--- config.mk ---
export PLATFORM = ihp-sg13g2
export DESIGN_NAME = bcd_conversion_scheduler
export DESIGN_NICKNAME = d
export VERILOG_FILES = /design/src/rtl/bcd_conversion_scheduler.sv
export SDC_FILE = /design/constraint.sdc
export NUM_CORES = 1
export LEC_CHECK = 0
export BUFFER_PORTS_ARGS = -buffer_cell sg13g2_buf_2
export CORE_UTILIZATION = 45
export CTS_CLUSTER_SIZE = 6
export DETAILED_ROUTE_END_ITERATION = 10
export PLACE_DENSITY_LB_ADDON = 0.08
export REMOVE_ABC_BUFFERS = 1
export SYNTH_ARGS = -nofsm -noshare
export SYNTH_HDL_FRONTEND = slang
export SYNTH_SLANG_ARGS = --single-unit
--- constraint.sdc ---
create_clock -name clk -period 1.7 [get_ports clk]
set_clock_uncertainty 0.1 [all_clocks]
set_input_delay 0.425 -clock clk [delete_from_list [all_inputs] [get_ports clk]]
set_output_delay 0.425 -clock clk [all_outputs]
set_load 0.05 [all_outputs]
--- src/rtl/bcd_conversion_scheduler.sv ---
// bcd_conversion_scheduler: round-robin sharing of one registered binary-to-BCD converter among stopwatch fields
module bcd_conversion_scheduler #(
  parameter int NUM_FIELDS = 3,
  parameter int BIN_W      = 6,
  parameter int CONV_LAT   = 1
) (
  input  logic                          clk,
  input  logic                          reset,
  input  logic [NUM_FIELDS*BIN_W-1:0]   field_bin,
  input  logic [NUM_FIELDS-1:0]         field_req,
  output logic [BIN_W-1:0]              conv_bin,
  input  logic [3:0]                    conv_tens,
  input  logic [3:0]                    conv_units,
  output logic [NUM_FIELDS*8-1:0]       bcd_out,
  output logic [NUM_FIELDS-1:0]         field_done,
  output logic                          busy
);
  localparam int PW = $clog2(NUM_FIELDS);
  localparam int CW = $clog2(CONV_LAT + 1);
  typedef enum logic [1:0] {IDLE, WAIT, CAPTURE} state_t;
  state_t                  state_q;
  logic [NUM_FIELDS-1:0]   pending_q, pending_d, clr_mask;
  logic [PW-1:0]           rr_q, g_q, gnt_idx, j_c;
  logic                    gnt_found;
  logic [CW-1:0]           cnt_q;
  logic [BIN_W-1:0]        conv_bin_q;
  logic [NUM_FIELDS*8-1:0] bcd_q;
  logic [NUM_FIELDS-1:0]   done_q;
  // Round-robin search: first pending field after the last one served.
  always_comb begin
    gnt_found = 1'b0;
    gnt_idx   = '0;
    j_c       = '0;
    for (int k = 1; k <= NUM_FIELDS; k++) begin
      j_c = PW'((int'(rr_q) + k) % NUM_FIELDS);
      if (!gnt_found && pending_q[j_c]) begin
        gnt_found = 1'b1;
        gnt_idx   = j_c;
      end
    end
  end
  // A new request on the grant edge survives the clear, so the field is served again later.
  always_comb begin
    clr_mask  = (state_q == IDLE && gnt_found) ? (NUM_FIELDS'(1) << gnt_idx) : '0;
    pending_d = (pending_q & ~clr_mask) | field_req;
  end
  // Grant, wait out converter latency, then capture digits for the granted field.
  always_ff @(posedge clk or posedge reset) begin
    if (reset) begin
      state_q    <= IDLE;
      pending_q  <= '0;
      rr_q       <= PW'(NUM_FIELDS - 1);
      g_q        <= '0;
      cnt_q      <= '0;
      conv_bin_q <= '0;
      bcd_q      <= '0;
      done_q     <= '0;
    end else begin
      pending_q <= pending_d;
      done_q    <= '0;
      case (state_q)
        IDLE: if (gnt_found) begin
          g_q        <= gnt_idx;
          rr_q       <= gnt_idx;
          conv_bin_q <= field_bin[gnt_idx*BIN_W +: BIN_W];
          cnt_q      <= CW'(CONV_LAT - 1);
          state_q    <= WAIT;
        end
        WAIT: if (cnt_q == '0) state_q <= CAPTURE; else cnt_q <= cnt_q - 1'b1;
        CAPTURE: begin
          bcd_q[g_q*8 +: 8] <= {conv_tens, conv_units};
          done_q[g_q]       <= 1'b1;
          state_q           <= IDLE;
        end
        default: state_q <= IDLE;
      endcase
    end
  end
  assign conv_bin   = conv_bin_q;
  assign bcd_out    = bcd_q;
  assign field_done = done_q;
  assign busy       = state_q != IDLE;
endmodule

# == Yosys cells after proc, flatten, opt, wreduce, memory -nomap -nowiden ==
# Index checks and enable logic that the tools add are counted.
# word_totals
latchBits,0
regBits,43
wordCells,68
ram_bits,0
memories,0
out_inout_bits,34
mem_bits_ro,0
input_bits,31
# classes
n_eq_ne,4
addsub,5
n_reduce_logical,12
mul,1
bitwise,3
n_shift,4
magnitude_cmp,5
muxes,23
div_mod_pow,3
# ops
op,n
"32-bit by 3-bit modulo with 32-bit output, second input constant",3
5-bit negator with 34-bit output,1
"8-bit by 34-bit variable shift with 24-bit output, first input constant",1
8-bit by 34-bit indexed part select with 24-bit output,1
24-bit bitwise mux,1
18-bit by 6-bit indexed part select with 6-bit output,1
"2-bit by 3-bit less-than comparator with 1-bit output, second input constant",4
2-bit two-way mux,5
1-bit two-way mux,9
"2-bit by 2-bit adder with 3-bit output, second input constant",2
1-bit binary-select mux with 2-bit select,3
3-bit two-way mux,2
2-bit AND reduction,3
1-bit logical AND,4
"2-bit by 2-bit multiplier with 4-bit output, second input constant",1
"2-bit inequality test, second input constant",2
2-bit case mux with 2 select lines,1
2-bit nonzero test,2
"2-bit by 1-bit adder with 3-bit output, second input constant",1
3-bit AND,1
3-bit NOT,1
3-bit OR,1
"1-bit by 2-bit left shift with 3-bit output, first input constant",1
1-bit demux with 2-bit select,1
other kinds (7),8

# == Longest topological paths before layout ==
# Gate-level depths: netlist of run 1.
# logic_depth
depth_word,16
ltp_mapped,8
ltp_nobuf,5

# == Worst setup path before layout of run 1 ==
# OpenSTA, ideal clock, no wires.
# synth_timing
path_kind,register to register
from,register state_q[1]
to,register pending_q[2]
required_ns,1.481
arrival_time_ns,0.899
path_slack_ns,0.582
path_stages_with_launch,7
period_less_slack_ns,1.118
n_path_buf,1
setup_ns,0.119
cell_sequence,dfrbpq_1 -> or2_1 -> or2_1 -> buf_8 -> inv_4 -> nand3_1 -> a21o_1
# synth_via
elab_chain_len,6
# synth_lines
element,line,rtl
"start, declared",21,state_t state_q;
"start signal, assigned",50,state_q <= IDLE;
"start signal, assigned",67,state_q <= WAIT;
"start signal, assigned",69,WAIT: if (cnt_q == '0) state_q <= CAPTURE; else cnt_q <= cnt_q - 1'b1;
2-bit logical NOT,44,clr_mask = (state_q == IDLE && gnt_found) ? (NUM_FIELDS'(1) << gnt_idx) : '0;
1-bit logical AND,44,
3-bit two-way mux,44,
3-bit NOT,45,pending_d = (pending_q & ~clr_mask) | field_req;
3-bit AND,45,
3-bit OR,45,
named net pending_d[2],22,"logic [NUM_FIELDS-1:0] pending_q, pending_d, clr_mask;"
"end signal, assigned",59,pending_q <= pending_d;
"end, declared",22,
# The timed path passes the listed nets, and every way through them passes these cells.
# A chain may end at the register's enable or synchronous reset.

# == Final worst setup path of run 1 ==
# layout_timing
from,register rr_q[0]
to,"register conv_bin_q[5], in the netlist conv_bin[5]"
# layout_via
elab_chain_len,13
elab_cells_between_ends,25
classes_between,3 x add/sub; 1 x mul; 3 x div; 1 x shift; 12 x mux; 5 x reduce/logical
# layout_lines
element,line,rtl
"start, declared",23,"logic [PW-1:0] rr_q, g_q, gnt_idx, j_c;"
"start signal, assigned",52,rr_q <= PW'(NUM_FIELDS - 1);
"start signal, assigned",64,rr_q <= gnt_idx;
2-bit by 1-bit adder with 3-bit output,35,j_c = PW'((int'(rr_q) + k) % NUM_FIELDS);
32-bit by 3-bit modulo with 32-bit output,35,
1-bit binary-select mux with 2-bit select,36,if (!gnt_found && pending_q[j_c]) begin
1-bit two-way mux (implied by the code),36,
1-bit two-way mux,36,
1-bit logical NOT,36,
1-bit logical AND,36,
1-bit two-way mux,36,
1-bit logical NOT,36,
1-bit logical AND,36,
2-bit two-way mux,36,
2-bit by 2-bit multiplier with 4-bit output,65,conv_bin_q <= field_bin[gnt_idx*BIN_W +: BIN_W];
18-bit by 6-bit indexed part select with 6-bit output,65,
"end signal, assigned",65,
"end, declared",26,logic [BIN_W-1:0] conv_bin_q;
# Parallel ways exist; a longest one is shown, timed or not. The select of a mux whose other input is x is not followed.

==> metrics.txt, run 1 <==
status=finished clean; DRC=0; final setup fails=0; Synth area leader=dfrbpq_1; IO buf count=64; PwrDens=approximately 1100 nW/um2; top cell type's share of synthesized area=0.579; number of max-cap violations=0; Final Cell Area=between 4000 and 5000 um2; RD Place Congestion=approximately 0.58; fmax=between 700 and 800 MHz; global-route wire length before repair=11300 um; RSZ-0062 raised after global routing=no; Via density=5.97; Row Count=22; register area share after synthesis=0.579; Worst EP required=1.69 ns; Area contributors post-synth=dfrbpq_1 (58%), mux2_1 (13%), o21ai_1 (3.4%), a221oi_1 (3.3%), nor2_1 (2.9%); Initial Util=0.477; Final period util=0.786; post_cts resized=0; clock transition at the registers of the reported paths=0.04 ns; Filler cells=398; worst relative slew slack=0.855; Die ar.=around 15000 um2; minimum clock period=1.34 ns; drt first pass iters=4; crit end category=flip-flop; clock insertion delay at the later pin of the skew report=0.22 ns; clock tree from TritonCTS=built; Slew Limit Fails=0; Placed Area=just over 4000 um2; Area Growth Syn to Fin=20.9%; CP arrival=between 1 and 1.5 ns; Die W=about 120 um; Starting DRT DRC Count=78; setup TNS=0 ns; worst hold stages=1; vias post-DR=approximately 1500; max-fanout violation count=0; DR WL Metal4=199 um; Leak Pwr=about 220 nW; final net count=around 280; share of cells above drive strength 1=0.316; #FFs+latches synth=41; ANT cells=0; Hold Buf Count CTS=0; clock sink total=between 40 and 50; total gr overflow=0; VDD IR-drop max=7.36 mV; yosys warns=1; Bufs on Longest Clock Path=2; initial antenna violation count=0; CP Launch Type=flip-flop; H-tree Lvls=3; Well Taps=0; DRT Metal2 WL=approximately 3700 um; number of top-level pins=65; GR Util All Layers=0.0671; wire length per cell=around 28 um; syn_area_per_cell=between 20 and 25 um2; Crit Path Class=reg2reg; synthesized area=3470 um2; largest net degree at the start of global routing=9; Total Wirelength=slightly above 7000 um; Worst Max-Slew Pin Slew=between 0.3 and 0.4 ns; vias in the first global route=1601; Core ar.=about 7300 um2; CP max FO=8; Num CTS Buffers=9; routed wl Metal3=3170 um; FF-to-FF path depth=4; clk root buf=buf_4; die height=~120 um; post-synth cell types=25; Hold Path Class=reg2reg; Fin. Hold Viols=0; Synth Instances=approximately 170; Post-DRT Antenna Nets=0; Setup Buffers After CTS=0; Detail Placement HPWL=5650 um
[where the power goes]
group / switching [W] / internal, W
logic: 0.00123 / 0.000670
clock network: 0.000216 / 0.000207
registers: 0.000176 / 0.00193
total: 0.00162 / 0.00280
[cell type report]
cell class / instances / area, um2 / share of cell area
inverters: 7 / 45.4 / 0.0108
flip-flops and latches: 41 / 2010 / 0.479
clock inverters: 7 / 38.1 / 0.00909
repair buffers: 79 / 709 / 0.169
multi-input cells: 110 / 1260 / 0.300
clock buffers: 9 / 131 / 0.0312
[routing by layer]
metal,global-route usage,share of wire,vias to the layer above
Metal4,0.00123,0.028,2
Metal5,0,0.00014,-
Metal2,0.171,0.52,692
Metal1,-,-,786
Metal3,0.104,0.45,31
[sequential cells by signal, summed over array words and instances (netlist names)]
| name | flops |
|---|---|
| field_done | 3 |
| g_q | 1 |
| pending_q | 3 |
| conv_bin | 6 |
| state_q | 2 |
| bcd_out | 24 |
| rr_q | 2 |
[worst paths after layout]
| kind | startpoint | to | slack, ns |
|---|---|---|---|
| worst min-delay path | state_q[1]$_DFFE_PP0P_ | state_q[1]$_DFFE_PP0P_ | 0.16 |
| min in group asynchronous | reset | state_q[0]$_DFFE_PP0P_ | 0.48 |
| max in group asynchronous | reset | rr_q[0]$_DFFE_PP0P_ | 0.68 |
| worst min register to register | state_q[1]$_DFFE_PP0P_ | state_q[1]$_DFFE_PP0P_ | 0.16 |
| worst max register to register | rr_q[0]$_DFFE_PP0P_ | conv_bin[5]$_DFFE_PP0P_ | 0.36 |
| worst max-delay path | rr_q[0]$_DFFE_PP0P_ | conv_bin[5]$_DFFE_PP0P_ | 0.36 |
[cells in the mapped netlist]
cell      instances
nand3_1           1
inv_4             1
a21o_1            1
and2_1            3
buf_8             4
nor2_1           14
buf_4             1
buf_2             5
or3_1             1
or2_1             4
a22oi_1           6
o21ai_1          13
a21oi_1           9
nand2b_1          4
mux2_1           25
nor2b_2           1
nor2b_1           8
dfrbpq_1         41
a221oi_1          8
nand2_1           8
nand3b_1          1
inv_1             5
a21oi_2           1
nor3_1            2
inv_2             1
[critical path, stage by stage, from the launching register on]
cell and delay (ns):
dfrbpq_1 0.25, and2_1 0.19, a221oi_1 0.35, buf_1 0.21
a221oi_1 0.11
[placed cells by master (no fill, tap or decap)]
cell type  Yosys  layout
a21oi_1        9       9
a22oi_1        6       6
nor2b_1        8       8
nor3_1         2       2
inv_2          1       1
nor2b_2        1       1
nand3_1        1       1
buf_8          4       1
nand3b_1       1       1
nor2_1        14      14
buf_1          0      12
o21ai_1       13      13
or2_1          4       4
buf_4          1       9
or3_1          1       1
nand2b_1       4       4
dfrbpq_1      41      41
inv_1          5      12
and2_1         3       3
a21oi_2        1       1
buf_2          5      66
a21o_1         1       1
inv_4          1       1
mux2_1        25      25
nand2_1        8       8
a221oi_1       8       8
[logic make-up (layout without fill, tap and decap cells)]
logic type             count (synthesis)  after routing  share of synthesized area
buffers and inverters                 17            102                     0.0576
multiplexers                          25             25                      0.131
flip-flops                            41             41                      0.579
AO/OA/AOI/OAI                         38             38                      0.118
AND/OR/NAND/NOR                       47             47                      0.115
[per-stage QoR]
step,hold WS [ns],setup WS [ns],std cells,utilization,power [W]
global route,0.185,0.271,253,0.577,0.00466
detailed placement,0.154,0.409,237,0.554,0.00403
CTS,0.166,0.376,253,0.577,0.00446
floorplan,0.138,0.253,158,-,0.00342
finish,0.160,0.364,253,0.577,0.00442
global placement,0.155,0.465,237,0.554,0.00399
Power figures use the tool's default switching activity.
==> run 2: changes to the inputs <==
Clock period 1.7 ns to 1.2 ns, I/O delays scaled along.
==> metrics.txt, run 2 (synthesized netlist as in run 1, its figures left out) <==
vias post-DR=between 1000 and 1500; Num CTS Buffers=9; die height=~120 um; CP arrival=1.10 ns; Metal3 Resource Use GR=0.104; Leak Pwr=approximately 210 nW; total chip power=around 0.0064 W; PwrDens=between 1000 and 1500 nW/um2; ANT cells=0; Starting DRT DRC Count=just over 80; DRT Metal2 WL=between 3000 and 4000 um; vias in the first global route=around 1600; wire length per cell=roughly 27 um; initial antenna violation count=0; worst relative slew slack=0.904; Post-DRT Antenna Nets=0; Well Taps=0; share of cells above drive strength 1=0.342; fmax=between 900 and 1000 MHz; clock transition at the registers of the reported paths=roughly 0.050 ns; most frequent cells in the layout=buf_2 (70), dfrbpq_1 (40), mux2_1 (25), buf_1 (15), nor2_1 (14); max-fanout violation count=0; VDD IR-drop max=18.5 mV; H-tree Lvls=3; RD Place Congestion=between 0.5 and 0.6; most common cell after layout, fill and taps aside=buf_2; GR Util All Layers=0.0653; Hold Path Class=in2reg; max FFs per register=24; drt first pass iters=4; Metal2 global-route usage=0.165; Total Wirelength=roughly 7000 um; clock sink total=slightly above 40; Metal4 Resource Use GR=0; Area Growth Syn to Fin=24.3%; final setup fails=0; Final period util=0.916; DR WL Metal4=roughly 76 um; Die ar.=between 15000 and 20000 um2; Core ar.=slightly above 7000 um2; clock tree from TritonCTS=built; Crit Path Class=reg2reg; Die W=between 100 and 150 um; Initial Util=0.477; Worst EP required=approximately 1.2 ns; status=finished clean; Row Count=22; crit end category=flip-flop; final net count=289; RSZ-0062 raised after global routing=no; number of max-cap violations=0; CP Launch Type=flip-flop; clk root buf=buf_4; Hold Buf Count CTS=0; gr busiest metal=Metal2; minimum clock period=~1.1 ns; number of top-level pins=65; setup TNS=0 ns; Fin. Hold Viols=0; Filler cells=just over 400; CP max FO=8; Slew Limit Fails=0; Worst Max-Slew Pin Slew=between 0.2 and 0.25 ns; IO buf count=64; Detail Placement HPWL=approximately 5600 um; largest net degree at the start of global routing=9; total gr overflow=0; routed wl Metal3=approximately 3200 um; clock insertion delay at the later pin of the skew report=~0.23 ns; Via density=5.65; DRC=0; Bufs on Longest Clock Path=2; global-route wire length before repair=between 10000 and 15000 um
==> run 2: what timing repair did <==
| action | in CTS | in global routing |
|---|---|---|
| setup buffers | 0 | 3 |
| endpoints found under the setup margin | 0 | 10 |
| gates resized for setup | 0 | 5 |
==> run 2: worst paths after layout <==
kind                                              from                      end  slack, ns  cells past startpoint
worst max-delay path               rr_q[0]$_DFFE_PP0P_  conv_bin[0]$_DFFE_PP0P_       0.10                      4
worst min-delay path                      field_req[2]   pending_q[2]$_DFF_PP0_       0.13                      2
worst max register to register     rr_q[0]$_DFFE_PP0P_  conv_bin[0]$_DFFE_PP0P_       0.10                      4
worst min register to register  state_q[1]$_DFFE_PP0P_   state_q[1]$_DFFE_PP0P_       0.17                      1
max in group asynchronous                        reset  bcd_out[10]$_DFFE_PP0P_       0.49                      4
min in group asynchronous                        reset  bcd_out[23]$_DFFE_PP0P_       0.23                      2
==> run 2: cell type report <==
cell class	instances	area, um2	share of cell area
timing repair buffer	89	820	0.190
clock inverter	7	38.1	0.00884
sequential	41	2010	0.466
multi-input combinational	110	1270	0.294
clock buffer	9	131	0.0303
inverter	7	45.4	0.0105
==> run 2: worst max-delay path, cell delays in order, from the launching register on <==
cell	delay, ns
dfrbpq_1	0.27
nand2b_1	0.12
nand2_1	0.19
a221oi_1	0.18
a221oi_1	0.11
==> run 2: stage by stage <==
step	instance area [um2]	util	hold slack [ns]	setup WS, ns	instances
final	4310	0.593	0.135	0.101	263
after global routing	4310	0.593	0.119	0.00542	263
after CTS	4260	0.587	0.124	0.0139	260
after detailed placement	4100	0.564	0.152	0.0181	244
after global placement	4100	0.564	0.152	0.0816	244
after floorplan	3310	-	0.138	-0.122	158
==> run 2: layer usage <==
| layer | up-vias | part of all wire |
|---|---|---|
| Metal4 | 0 | 0.011 |
| Metal5 | - | 0 |
| Metal1 | 809 | - |
| Metal3 | 13 | 0.45 |
| Metal2 | 663 | 0.53 |
==> run 2: power by group <==
group,switching (W),internal [W]
clock network,0.000308,0.000293
registers,0.000256,0.00273
logic,0.00176,0.00105
==> run 3: changes to the inputs <==
Settings changed: CORE_ASPECT_RATIO set to 1.25.
==> metrics.txt, run 3 (synthesized netlist as in run 1, its figures left out) <==
clock tree from TritonCTS=built; ANT cells=0; Slew Limit Fails=0; Final period util=0.933; Starting DRT DRC Count=97; crit path cell chain=buf_2 -> buf_4 -> nand2_1 -> a22oi_1 -> a21oi_1 -> a221oi_1; clock group share of total power=0.094; largest net degree at the start of global routing=9; H-tree Lvls=3; RSZ-0062 raised after global routing=no; Leak Pwr=218 nW; Area Growth Syn to Fin=23.7%; Hold Path Class=in2reg; clk root buf=buf_4; minimum clock period=about 1.1 ns; Fin. Hold Viols=0; drt first pass iters=4; Total Wirelength=roughly 7100 um; Row Count=25; initial antenna violation count=0; clock transition at the registers of the reported paths=0.04 ns; die height=approximately 130 um; VDD IR-drop max=between 15 and 20 mV; DRT Metal2 WL=slightly above 4000 um; number of max-cap violations=0; GR Util All Layers=0.0676; Worst Max-Slew Pin Slew=0.189 ns; Num CTS Buffers=9; post-route insts no fill=263; Fin Hold WS=roughly 0.14 ns; Worst EP required=1.17 ns; max FFs per register=24; Detail Placement HPWL=roughly 5800 um; setup ws final=0.0806 ns; dpl ws=0.0605 ns; most common cell after layout, fill and taps aside=buf_2; max incr delay on CP=~0.21 ns; vias in the first global route=~1700; fmax=893 MHz; RD Place Congestion=around 0.50; CP max FO=8; share of power burned in registers=0.468; wire length per cell=~27 um; CP Launch Type=flip-flop; Via density=roughly 6.0; final net count=a little under 300; Well Taps=0; DRC=0; final setup fails=0; IO buf count=64; most frequent cells in the layout=buf_2 (70), dfrbpq_1 (39), mux2_1 (25), buf_1 (16), nor2_1 (14); clock sink total=41; Post-DRT Antenna Nets=0; top routing layer used=Metal4; Die W=114 um; Die ar.=approximately 15000 um2; Internal=0.00405 W; total gr overflow=0; Placed Area=slightly above 4000 um2; routed wl Metal3=about 2800 um; combinational power share=0.438; Initial Util=0.469; number of top-level pins=between 60 and 70; CP arrival=approximately 1.1 ns; crit end category=flip-flop; Bufs on Longest Clock Path=2; NetSw=about 0.0023 W; clock insertion delay at the later pin of the skew report=0.22 ns; status=finished clean; PwrDens=about 1500 nW/um2; Core ar.=approximately 7400 um2; Sw Share=0.364; Final Cell Area=approximately 4300 um2; worst relative slew slack=0.925; placed cells=245; DR WL Metal4=~190 um; global-route wire length before repair=roughly 11000 um; vias post-DR=1565; Critical-path top delay cell=dfrbpq_2; Crit Path Class=reg2reg; max-fanout violation count=0; share of cells above drive strength 1=0.342; flop2flop setup slack=between 0.08 and 0.09 ns
-- run 3: cell types whose count changed in the layout (fill, tap and decap cells not counted) --
cell	delta
buf_4	+1
and2_2	+1
and2_1	-1
or2_2	-1
buf_1	+1
dfrbpq_1	-1
buf_8	-2
dfrbpq_2	+1
or2_1	+1
-- run 3: power by group through the flow --
stage / combinational, W / clock (W) / sequential (W)
2_1_floorplan: 0.00105 / 0 / 0.00380
3_3_place_gp: 0.00270 / 0 / 0.00298
3_5_place_dp: 0.00275 / 0 / 0.00300
4_1_cts: 0.00276 / 0.000623 / 0.00298
5_1_grt: 0.00299 / 0.000678 / 0.00305
6_report: 0.00279 / 0.000599 / 0.00298
-- run 3: worst max-delay path: cells and delay by family, from the launching register on --
kind	cells	cell delay, ns
compound gates	3	0.35
buf+inv	2	0.24
flops	1	0.21
simple gates	1	0.06
-- run 3: what timing repair did --
action                                 in CTS  in global routing
setup endpoints to repair                   0                  8
hold buffers                                0                  0
resized for setup                           0                  6
endpoints found under the hold margin       0                  0
setup buffers                               0                  2
-- run 3: layout make-up --
| cell class | instances | area [um2] |
|---|---|---|
| Clock buffer | 9 | 131 |
| Clock inverter | 7 | 38.1 |
| Fill cell | 407 | 3110 |
| Inverter | 7 | 45.4 |
| Multi-Input combinational cell | 110 | 1270 |
| Sequential cell | 41 | 2010 |
| Timing Repair Buffer | 89 | 795 |
-- run 3: final timing paths --
kind | from | to | depth (start not counted)
min | field_req[2] | pending_q[2]$_DFF_PP0_ | 2
max in group asynchronous | reset | state_q[1]$_DFFE_PP0P_ | 4
max | pending_q[2]$_DFF_PP0_ | conv_bin[5]$_DFFE_PP0P_ | 6
min in group asynchronous | reset | bcd_out[6]$_DFFE_PP0P_ | 3
max reg2reg | pending_q[2]$_DFF_PP0_ | conv_bin[5]$_DFFE_PP0P_ | 6
min reg2reg | state_q[1]$_DFFE_PP0P_ | state_q[1]$_DFFE_PP0P_ | 1
-- run 3: stage by stage --
step	power, W	util	setup TNS [ns]
4_1_cts	0.00636	0.575	0
3_5_place_dp	0.00575	0.552	0
3_3_place_gp	0.00568	0.552	0
2_1_floorplan	0.00485	-	-5.03
5_1_grt	0.00672	0.580	0
6_report	0.00637	0.580	0
-- run 3: layer usage --
metal,global-route usage,vias up
Metal5,0,-
Metal4,0.000309,0
Metal3,0.0965,43
Metal2,0.182,714
Metal1,-,808
